## config.mk

```make
export PLATFORM = ihp-sg13g2
export DESIGN_NAME = fifo_ctrl_param
export DESIGN_NICKNAME = d
export VERILOG_FILES = /design/src/rtl/fifo_ctrl_param.sv
export SDC_FILE = /design/constraint.sdc
export NUM_CORES = 1
export LEC_CHECK = 0
export BUFFER_PORTS_ARGS = -buffer_cell sg13g2_buf_2
export CAP_MARGIN = 20
export CELL_PAD_IN_SITES_DETAIL_PLACEMENT = 1
export CELL_PAD_IN_SITES_GLOBAL_PLACEMENT = 2
export CORE_UTILIZATION = 26
export DETAILED_ROUTE_END_ITERATION = 6
export GPL_TIMING_DRIVEN = 0
export PLACE_DENSITY_LB_ADDON = 0.1
export SLEW_MARGIN = 20
export SYNTH_ARGS = -nofsm -noshare
export SYNTH_HDL_FRONTEND = slang
export SYNTH_SLANG_ARGS = --single-unit
export TNS_END_PERCENT = 10
```

## constraint.sdc

```tcl
create_clock -name clk -period 1.3 [get_ports clk]
set_clock_uncertainty 0.15 [all_clocks]
set_input_delay 0.39 -clock clk [delete_from_list [all_inputs] [get_ports clk]]
set_output_delay 0.39 -clock clk [all_outputs]
set_load 0.02 [all_outputs]
```

## src/rtl/fifo_ctrl_param.sv

```systemverilog
// Purpose : pointer/level/flag controller for a cyclic FIFO RAM of any depth >= 2.
// Latency : accepted push visible on pop_valid_out / level_out one cycle later.
// Backpr. : push_grant_out low in FULL (and RESET); pop_valid_out low in EMPTY (and RESET).
//
// Ports:
//   clk, rst_n         clock, asynchronous active-low reset
//   flush_in           synchronous flush to EMPTY (ignored in RESET)
//   push_valid_in      producer request;  push_grant_out  space available
//   pop_grant_in       consumer request;  pop_valid_out   head word valid
//   wr_en_out/wr_addr  RAM write strobe and address
//   rd_en_out/rd_addr  pop-accepted strobe and head address
//   level_out          occupancy 0..FIFO_DEPTH
//   almost_full_out    level >= AF_THRESH
//   almost_empty_out   level <= AE_THRESH
//   ovf_err_out, udf_err_out  sticky misuse flags, only with FIFO_CTRL_ERR_EN defined
`timescale 1ns/1ps
module fifo_ctrl_param #(
  parameter int FIFO_DEPTH  = 5,
  parameter int ADDR_WIDTH  = $clog2(FIFO_DEPTH),
  parameter int LEVEL_WIDTH = $clog2(FIFO_DEPTH + 1),
  parameter int AF_THRESH   = FIFO_DEPTH - 1,
  parameter int AE_THRESH   = 1
) (
  input  logic                   clk,
  input  logic                   rst_n,
  input  logic                   flush_in,
  input  logic                   push_valid_in,
  output logic                   push_grant_out,
  input  logic                   pop_grant_in,
  output logic                   pop_valid_out,
  output logic                   wr_en_out,
  output logic                   rd_en_out,
  output logic [ADDR_WIDTH-1:0]  wr_addr,
  output logic [ADDR_WIDTH-1:0]  rd_addr,
  output logic [LEVEL_WIDTH-1:0] level_out,
  output logic                   almost_full_out,
  output logic                   almost_empty_out
`ifdef FIFO_CTRL_ERR_EN
  ,
  output logic                   ovf_err_out,
  output logic                   udf_err_out
`endif
);

  typedef enum logic [1:0] {
    ST_RESET  = 2'd0,
    ST_EMPTY  = 2'd1,
    ST_ACTIVE = 2'd2,
    ST_FULL   = 2'd3
  } state_t;

  localparam logic [ADDR_WIDTH-1:0]  PTR_LAST = ADDR_WIDTH'(FIFO_DEPTH - 1);
  localparam logic [LEVEL_WIDTH-1:0] LVL_FULL = LEVEL_WIDTH'(FIFO_DEPTH);
  localparam logic [LEVEL_WIDTH-1:0] LVL_AF   = LEVEL_WIDTH'(AF_THRESH);
  localparam logic [LEVEL_WIDTH-1:0] LVL_AE   = LEVEL_WIDTH'(AE_THRESH);

  state_t                 r_state;
  state_t                 w_state_nxt;
  logic [ADDR_WIDTH-1:0]  r_wr_ptr;
  logic [ADDR_WIDTH-1:0]  r_rd_ptr;
  logic [LEVEL_WIDTH-1:0] r_level;
  logic [ADDR_WIDTH-1:0]  w_wr_ptr_nxt;
  logic [ADDR_WIDTH-1:0]  w_rd_ptr_nxt;
  logic [LEVEL_WIDTH-1:0] w_level_nxt;
  logic [ADDR_WIDTH-1:0]  w_wr_ptr_inc;
  logic [ADDR_WIDTH-1:0]  w_rd_ptr_inc;
  logic                   w_push_acc;
  logic                   w_pop_acc;

  // Moore handshake outputs
  assign push_grant_out = (r_state == ST_EMPTY) || (r_state == ST_ACTIVE);
  assign pop_valid_out  = (r_state == ST_ACTIVE) || (r_state == ST_FULL);

  assign w_push_acc = push_valid_in & push_grant_out;
  assign w_pop_acc  = pop_grant_in & pop_valid_out;

  // Strobes are suppressed during a flush so the RAM never sees a write that is discarded
  assign wr_en_out = w_push_acc & ~flush_in;
  assign rd_en_out = w_pop_acc & ~flush_in;

  assign wr_addr          = r_wr_ptr;
  assign rd_addr          = r_rd_ptr;
  assign level_out        = r_level;
  assign almost_full_out  = (r_level >= LVL_AF);
  assign almost_empty_out = (r_level <= LVL_AE);

  // Explicit wrap so non-power-of-2 depths work
  assign w_wr_ptr_inc = (r_wr_ptr == PTR_LAST) ? '0 : r_wr_ptr + ADDR_WIDTH'(1);
  assign w_rd_ptr_inc = (r_rd_ptr == PTR_LAST) ? '0 : r_rd_ptr + ADDR_WIDTH'(1);

  always_comb begin
    w_state_nxt  = r_state;
    w_wr_ptr_nxt = r_wr_ptr;
    w_rd_ptr_nxt = r_rd_ptr;
    w_level_nxt  = r_level;
    if (r_state == ST_RESET) begin
      // Flush is ignored here; no handshake can be accepted in RESET
      w_state_nxt = ST_EMPTY;
    end else if (flush_in) begin
      w_state_nxt  = ST_EMPTY;
      w_wr_ptr_nxt = '0;
      w_rd_ptr_nxt = '0;
      w_level_nxt  = '0;
    end else begin
      if (w_push_acc) w_wr_ptr_nxt = w_wr_ptr_inc;
      if (w_pop_acc)  w_rd_ptr_nxt = w_rd_ptr_inc;
      case ({w_push_acc, w_pop_acc})
        2'b10:   w_level_nxt = r_level + LEVEL_WIDTH'(1);
        2'b01:   w_level_nxt = r_level - LEVEL_WIDTH'(1);
        default: w_level_nxt = r_level;
      endcase
      // Transitions look at the post-update level
      case (r_state)
        ST_EMPTY:  if (w_push_acc) w_state_nxt = ST_ACTIVE;
        ST_ACTIVE: begin
          if (w_level_nxt == LVL_FULL)  w_state_nxt = ST_FULL;
          else if (w_level_nxt == '0)   w_state_nxt = ST_EMPTY;
        end
        ST_FULL:   if (w_pop_acc) w_state_nxt = ST_ACTIVE;
        default:   w_state_nxt = ST_EMPTY;
      endcase
    end
  end

  always_ff @(posedge clk or negedge rst_n) begin
    if (!rst_n) begin
      r_state  <= ST_RESET;
      r_wr_ptr <= '0;
      r_rd_ptr <= '0;
      r_level  <= '0;
    end else begin
      r_state  <= w_state_nxt;
      r_wr_ptr <= w_wr_ptr_nxt;
      r_rd_ptr <= w_rd_ptr_nxt;
      r_level  <= w_level_nxt;
    end
  end

`ifdef FIFO_CTRL_ERR_EN
  logic r_ovf_err;
  logic r_udf_err;

  // Sticky misuse flags; flush clears and wins over a same-cycle set
  always_ff @(posedge clk or negedge rst_n) begin
    if (!rst_n) begin
      r_ovf_err <= 1'b0;
      r_udf_err <= 1'b0;
    end else if (flush_in) begin
      r_ovf_err <= 1'b0;
      r_udf_err <= 1'b0;
    end else begin
      r_ovf_err <= r_ovf_err | (push_valid_in & (r_state == ST_FULL));
      r_udf_err <= r_udf_err | (pop_grant_in & (r_state == ST_EMPTY));
    end
  end

  assign ovf_err_out = r_ovf_err;
  assign udf_err_out = r_udf_err;
`endif

endmodule

```

# == After elaboration in Yosys (flattened, before gate mapping) ==
# Cells that the tools add are included.
# totals
out_inout_bits,15
elab_cells,53
ff_bits,11
input_bits,5
# classes
eq_ne,11
n_reduce_logical,9
muxes,17
magnitude_cmp,2
n_bitwise,6
add_sub_neg,4
# op_table
cell,n
3-bit 2-to-1 mux,9
2-bit 2-to-1 mux,6
"3-bit by 1-bit adder with 3-bit output, second input constant",3
"3-bit == test, second input constant",3
"4-bit by 3-bit != test with 1-bit output, second input constant",2
"2-bit == test, second input constant",3
2-bit case mux with 3 select lines,1
3-bit case mux with 2 select lines,1
"5-bit by 2-bit != test with 1-bit output, second input constant",1
1-bit AND,4
"2-bit by 1-bit == test with 1-bit output, second input constant",2
2-bit AND reduction,2
2-bit nonzero test,2
"3-bit >= comparator, second input constant",1
"3-bit by 1-bit less-or-equal comparator with 1-bit output, second input constant",1
3-bit logical NOT,1
3-bit AND reduction,1
"3-bit by 1-bit subtractor with 3-bit output, second input constant",1
2-bit logical NOT,1
1-bit logical OR,2
1-bit NOT,2

# == Logic depth before layout (Yosys ltp) ==
# Gate-level depths: netlist (run 1).
# logic_depth
word_depth,13
mapped_depth,7
depth_no_buf,5

# == Least setup slack after synthesis (run 1) ==
# OpenSTA, ideal clock, no wires.
# synth_timing
path_kind,register -> output
startpoint,reg r_state[1]
endpoint,out wr_en_out
stages_incl_launch_ff,5
required_time_ps,760
setup_slack_ps,-144
arrival_time_ps,904
n_path_buf,1
path_cell_list,dfrbpq_1 > buf_8 > xor2_1 > nand2_2 > nor2_1
# synth_via
elab_chain_len,4
elab_cells_between_ends,5
cone_classes,2 x eq/ne; 2 x bitwise; 1 x reduce/logical
# synth_rtl
element,line_no,text
"start, declared",57,state_t r_state;
"start signal, assigned",132,r_state <= w_state_nxt;
2-bit by 1-bit == test with 1-bit output or 2-bit == test (tied branches),71,assign push_grant_out = (r_state == ST_EMPTY) || (r_state == ST_ACTIVE);
1-bit logical OR *,71,
net push_grant_out,28,"output logic push_grant_out,"
1-bit AND *,74,assign w_push_acc = push_valid_in & push_grant_out;
1-bit AND *,78,assign wr_en_out = w_push_acc & ~flush_in;
"end, declared",31,"output logic wr_en_out,"
# The timed path passes the listed nets; every way through them passes the cells marked *.

# == Worst setup path in the final report (run 1) ==
# layout_timing
startpoint,in push_valid_in
endpoint,out wr_en_out
# layout_via
elab_chain_len,2
# layout_rtl
element,line_no,text
"start, declared",27,"input logic push_valid_in,"
1-bit AND,74,
1-bit AND,78,
# No other way between the ends.

==> flow_summary.yaml, run 1 <==
status:
  outcome: "complete, but fails checks"
  violations: "setup timing"
die:
  coreArea_mm2: 0.00640
  dieArea_mm2: 0.0135
  start_util_pct: 26.7
  die_x_um: 116
  die_y_um: 116
  io_pins: 20
  n_tap_cell: 0
  rows: 21
clocking:
  cts.path.max_buffers: 2
  cts_hold_buf: 0
  cts_sinks: 11
  cts-root-buf: "buf_4"
  cts_buffers: 3
  cts_tree: "built"
  htreeDepth: 1
  clk_pin_slew_ns: 0.05
  worstSkewPairLatency_ns: 0.17
logic_synthesis:
  yosys.area.top_type: "dfrbpq_1"
  synth_ff_type: "dfrbpq_1"
  ys_warn_count: 1
  ys_top_cells_by_count: "21 x o21ai_1, 16 x nand2_1, 13 x nor2_1"
  synthTopCellsByArea: "dfrbpq_1 31%, o21ai_1 11%, nand2_1 6.8%"
  synth-seq-cells: 11
  synth.most_common_cell: "o21ai_1"
  synth_fp_nets: 141
  yosys.cell_types.count: 26
  synth_area_mm2: 0.00171
  synthCells: 136
  seq_area_frac_synth_pct: 31.5
  synth_top_area_share_pct: 31.5
  syn_area_per_cell_um2: 12.6
sta:
  finalHoldViolations: 0
  max_slew.worst_pin.slew_ns: 0.258
  fanout_violations: 0
  rsz0062_at_grt: "yes"
  fin_crit_sh_pct: 106
  setup_viol_count_final: 4
  worst_hold_slack_ns: 0.163
  maxSlewViolCount: 0
  min_period_ns: 1.38
  max_freq_mhz: 724
  setup_ws_ns: -0.0803
  maxSlewHeadroom_pct: 89.7
global_route:
  grt_pass1_vias: 1099
  grt_usage_pct: 4.84
  antenna_found_initial: 0
  grt_overflow: 0
  grt_max_degree: 9
  grt_pass1_wl_mm: 7.35
power_and_ir_drop:
  power.density_mw_per_mm2: 541
  vdd_drop_max_mv: 5.39
  p_leak_uw: 0.250
  p_total_uw: 1290
critical_path:
  start_kind: "input port"
  critPathKind: "input port to output port"
  cp_common_cell: "buf_8"
  crit_buf_inv: 5
  worstPathRequired_ns: 0.76
  slowest_delay_ns: 0.08
  path_cells: "buf_8, buf_8, buf_16, buf_16, nand2_2, nor2_2, buf_8"
  crit_arrival_ns: 0.84
  cp-end-kind: "output port"
  cp_top_family: "buffers and inverters"
  cp_max_fo: 3
  slowest_stage: "buf_8"
place:
  port_buffers: 18
  gp_congestion: 0.466
  hpwl_mm: 3.53
  placed_cells: 165
final_layout:
  drive_gt1_share_pct: 33.0
  layout.nets: 185
  fin_util_pct: 37.2
  syn_to_final_growth_pct: 39.3
  n_antenna_cell: 0
  final_cells: 179
job:
  maxCapViolations: 0
drt:
  dr.pass1.iters: 4
  postRouteAntennaNets: 0
  vias_per_cell: 5.79
  drt_iter0_markers: 53
  vias: 1037
  avgRoutedWirePerCell_um: 25.9
  drc: 0
  wl_mm: 4.64
hold_path:
  min_path_type: "flip-flop to flip-flop"
## final timing paths
check / startpoint / end / slack, ns / cells after the start
min in group asynchronous: rst_n / rd_addr[1] / 0.26 / 1
min: rd_addr[1] / rd_addr[1] / 0.16 / 2
max in group asynchronous: rst_n / r_state[0] / 0.42 / 2
min reg2reg: rd_addr[1] / rd_addr[1] / 0.16 / 2
max: push_valid_in / wr_en_out / -0.08 / 7
max reg2reg: r_state[1] / wr_addr[2] / 0.04 / 9
## kinds of logic after synthesis
kind of cell / Yosys count / synth area share, %
xor+xnor: 6 / 5.09
buf+inv: 18 / 8.91
simple gates: 63 / 32.1
flops: 11 / 31.5
compound gates: 38 / 22.4
## per-layer routing
metal | vias to the layer above | wire, µm | global-route usage (%)
Metal4 | 0 | 46 | 0
Metal2 | 467 | 2760 | 13.6
Metal1 | 560 | - | -
Metal3 | 10 | 1840 | 6.68
Metal5 | - | 0 | 0
## power breakdown
part	internal, µW	switching (µW)	total, µW
sequential	523	39.6	563
clock	87.4	81.2	169
combinational	282	276	558
total	892	397	1290
## registers in the layout, summed over array words and instances (netlist names)
signal and flops:
wr_addr 3, level_out 3, rd_addr 3, r_state 2
## timing repair
action	in CTS	in global routing
setup buffers	12	0
gates resized for setup	34	14
setup endpoints to repair	15	13
pin swaps	5	4
## worst min-delay path, delay by kind of cell, from the launching register on
| family | cells | cell delay, ns |
|---|---|---|
| AO/OA/AOI/OAI | 1 | 0.05 |
| flip-flops | 1 | 0.19 |
| AND/OR/NAND/NOR | 1 | 0.04 |
## stage by stage
stage / setup slack (ns) / instance area, µm² / setup TNS (ns)
6_report: -0.0803 / 2380 / -0.249
3_3_place_gp: -0.208 / 1880 / -1.14
5_1_grt: -0.145 / 2380 / -0.614
2_1_floorplan: -0.0511 / 1720 / -0.0555
3_5_place_dp: -0.474 / 1960 / -3.90
4_1_cts: -0.100 / 2320 / -0.366
## cell usage in the layout, fill, tap and decap left out, types with 4 or more instances in the layout
cell type,synthesis,final
o21ai_1,21,21
nor3_1,5,4
nand2b_1,7,7
nor2_1,13,7
a22oi_1,4,4
nand3_1,4,4
buf_2,6,28
nand2_1,16,15
buf_1,3,8
a21oi_1,6,6
and2_1,6,6
inv_1,7,7
buf_8,1,10
nor2_2,0,6
a21o_1,4,4
buf_4,1,4
dfrbpq_1,11,8
## layout make-up
type                    count  area [µm²]
fillers                   494        4020
flip-flops and latches     11         544
multi-input cells         107        1050
inverters                   7        39.9
plain buffers              10         181
repair buffers             40         517
clock buffers               3        43.5
clock inverters             1        5.44
Power figures use the tool's default switching activity.
==> run 2: changes to the inputs <==
ABC_AREA = 1   (was default)
==> flow_summary.yaml, run 2 <==
sta:
  setup_viol_count_final: 4
  rsz0062_at_grt: "yes"
  finalHoldViolations: 0
  maxSlewHeadroom_pct: 90.7
  maxSlewViolCount: 0
  fanout_violations: 0
  max_freq_mhz: 703
  setup_ws_ns: -0.122
  max_slew.worst_pin.slew_ns: 0.232
  min_period_ns: 1.42
  fin_crit_sh_pct: 109
drt:
  avgRoutedWirePerCell_um: 21.0
  metal2_length_mm: 1.55
  vias: 766
  route.metal4.wl_um: 0
  drt_iter0_markers: 25
  metal3_length_mm: 1.48
  vias_per_cell: 5.32
  dr.pass1.iters: 4
  drc: 0
  highest_layer: "Metal3"
  postRouteAntennaNets: 0
  wl_mm: 3.03
logic_synthesis:
  synth_fp_nets: 109
  yosys.area.top_type: "dfrbpq_1"
  yosys.cell_types.count: 16
  synth-seq-cells: 11
  synth_top_area_share_pct: 41.2
  seq_area_frac_synth_pct: 41.2
  ys_warn_count: 1
  synth_area_mm2: 0.00131
  synth_ff_type: "dfrbpq_1"
  synthTopCellsByArea: "dfrbpq_1 41%, nand2_1 9.4%, nand3_1 8.3%"
  synthCells: 104
  ys_top_cells_by_count: "17 x inv_1, 17 x nand2_1, 12 x nand3_1"
  syn_area_per_cell_um2: 12.6
hold_path:
  min_path_type: "flip-flop to flip-flop"
  hold_depth: 2
power_and_ir_drop:
  vdd_drop_max_mv: 6.31
  p_sw_share_pct: 39.1
  power.internal_uw: 1120
  p_clk_share_pct: 8.9
  power.density_mw_per_mm2: 1080
  seqPwrFrac_pct: 40.5
  p_sw_uw: 720
  p_leak_uw: 0.187
  pwr-share-comb_pct: 50.7
die:
  dieArea_mm2: 0.0112
  coreArea_mm2: 0.00480
  die_y_um: 106
  rows: 18
  io_pins: 20
  die_x_um: 106
  n_tap_cell: 0
  start_util_pct: 27.2
global_route:
  grt_overflow: 0
  grt_max_degree: 9
  grt_pass1_vias: 839
  grt_pass1_wl_mm: 4.99
  antenna_found_initial: 0
  grt_usage_pct: 4.06
final_layout:
  syn_to_final_growth_pct: 30.0
  layout.nets: 150
  drive_gt1_share_pct: 27.1
  layout_common_cells: "19 x buf_2, 18 x inv_1, 17 x buf_1"
  final_common_cell: "buf_2"
  design_area_mm2: 0.00170
  n_antenna_cell: 0
critical_path:
  reg2reg_depth: 12
  r2r-start: "r_state[1]"
  critPathLaunch: "r_state[1]"
  cp-end-kind: "flip-flop"
  crit_arrival_ns: 1.33
  endpoint: "r_state[1]"
  start_kind: "flip-flop"
  critPathKind: "flip-flop to flip-flop"
  reg2reg_to: "r_state[1]"
  rrSetupSlack_ns: -0.12
  worstPathRequired_ns: 1.21
  cp_max_fo: 6
clocking:
  cts-root-buf: "buf_4"
  cts_tree: "built"
  cts_buffers: 3
  cts_hold_buf: 0
  worstSkewPairLatency_ns: 0.17
  htreeDepth: 1
  clk_pin_slew_ns: 0.04
  cts.path.max_buffers: 2
  cts_sinks: 11
place:
  hpwl_mm: 2.33
  dpl_cell_area_mm2: 0.00149
  gp_congestion: 0.473
  dp_slack_ns: -0.354
  port_buffers: 19
job:
  maxCapViolations: 0
status:
  outcome: "complete, but fails checks"
  violations: "setup timing"
run 2: worst max-delay path, stage by stage, from the launching register on:
cell and delay, ns:
dfrbpq_2 0.20, buf_1 0.10, nand2_2 0.11, inv_1 0.10, nand3_1 0.12, buf_1 0.10
nand3_1 0.04, nand2_1 0.08, nand2_2 0.05, nand3_1 0.12, nand2_1 0.06, nand2_1 0.05
nand2_1 0.04
run 2: how the worst min path moves through the flow:
stage                 end        from
2_1_floorplan  rd_addr[2]  rd_addr[2]
3_3_place_gp   rd_addr[2]  rd_addr[2]
3_5_place_dp   rd_addr[2]  rd_addr[2]
4_1_cts        rd_addr[2]  rd_addr[2]
5_1_grt        rd_addr[2]  rd_addr[2]
6_report       rd_addr[2]  rd_addr[2]
run 2: area by class of cell:
type                       count  area (µm²)
buffer                         1        7.26
sequential                    11         543
fill                         371        3100
clock inverter                 1        5.44
timing repair buffer          36         312
inverter                      17        92.5
clock buffer                   3        43.5
multi-input combinational     75         697
run 2: layer usage:
layer | up-vias | global-route usage [%]
Metal5 | - | 0
Metal4 | 0 | 0
Metal3 | 0 | 7.32
Metal2 | 342 | 9.07
Metal1 | 424 | -
run 2: cell families after synthesis:
logic type / count (synthesis) / synth area share (%)
AND/OR/NAND/NOR: 54 / 34.8
buffers and inverters: 18 / 7.63
AO/OA/AOI/OAI: 17 / 11.9
flip-flops: 11 / 41.2
XOR/XNOR: 4 / 4.44
run 2: stage by stage:
step | TNS [ns] | power [µW] | util, % | std cells | hold slack [ns]
after floorplan | -0.320 | 1270 | - | 104 | 0.188
after global placement | -1.17 | 1540 | 30.9 | 123 | 0.165
after CTS | -0.475 | 1770 | 33.3 | 133 | 0.181
after detailed placement | -1.14 | 1550 | 31.0 | 124 | 0.167
after global routing | -1.22 | 1990 | 35.4 | 144 | 0.202
final | -0.475 | 1840 | 35.4 | 144 | 0.178
run 2: timing repair:
| item | in CTS | in global routing |
|---|---|---|
| setup endpoints to repair | 6 | 11 |
| pin swaps | 3 | 9 |
| hold endpoints to repair | 0 | 0 |
| gates resized for setup | 4 | 6 |
| setup buffers | 5 | 11 |
run 2: power groups by stage:
stage / clock (µW) / combinational, µW / sequential [µW]
global placement: 0 / 779 / 764
global route: 181 / 1040 / 768
floorplan: 0 / 463 / 807
CTS: 170 / 847 / 750
detailed placement: 0 / 782 / 769
finish: 163 / 932 / 745
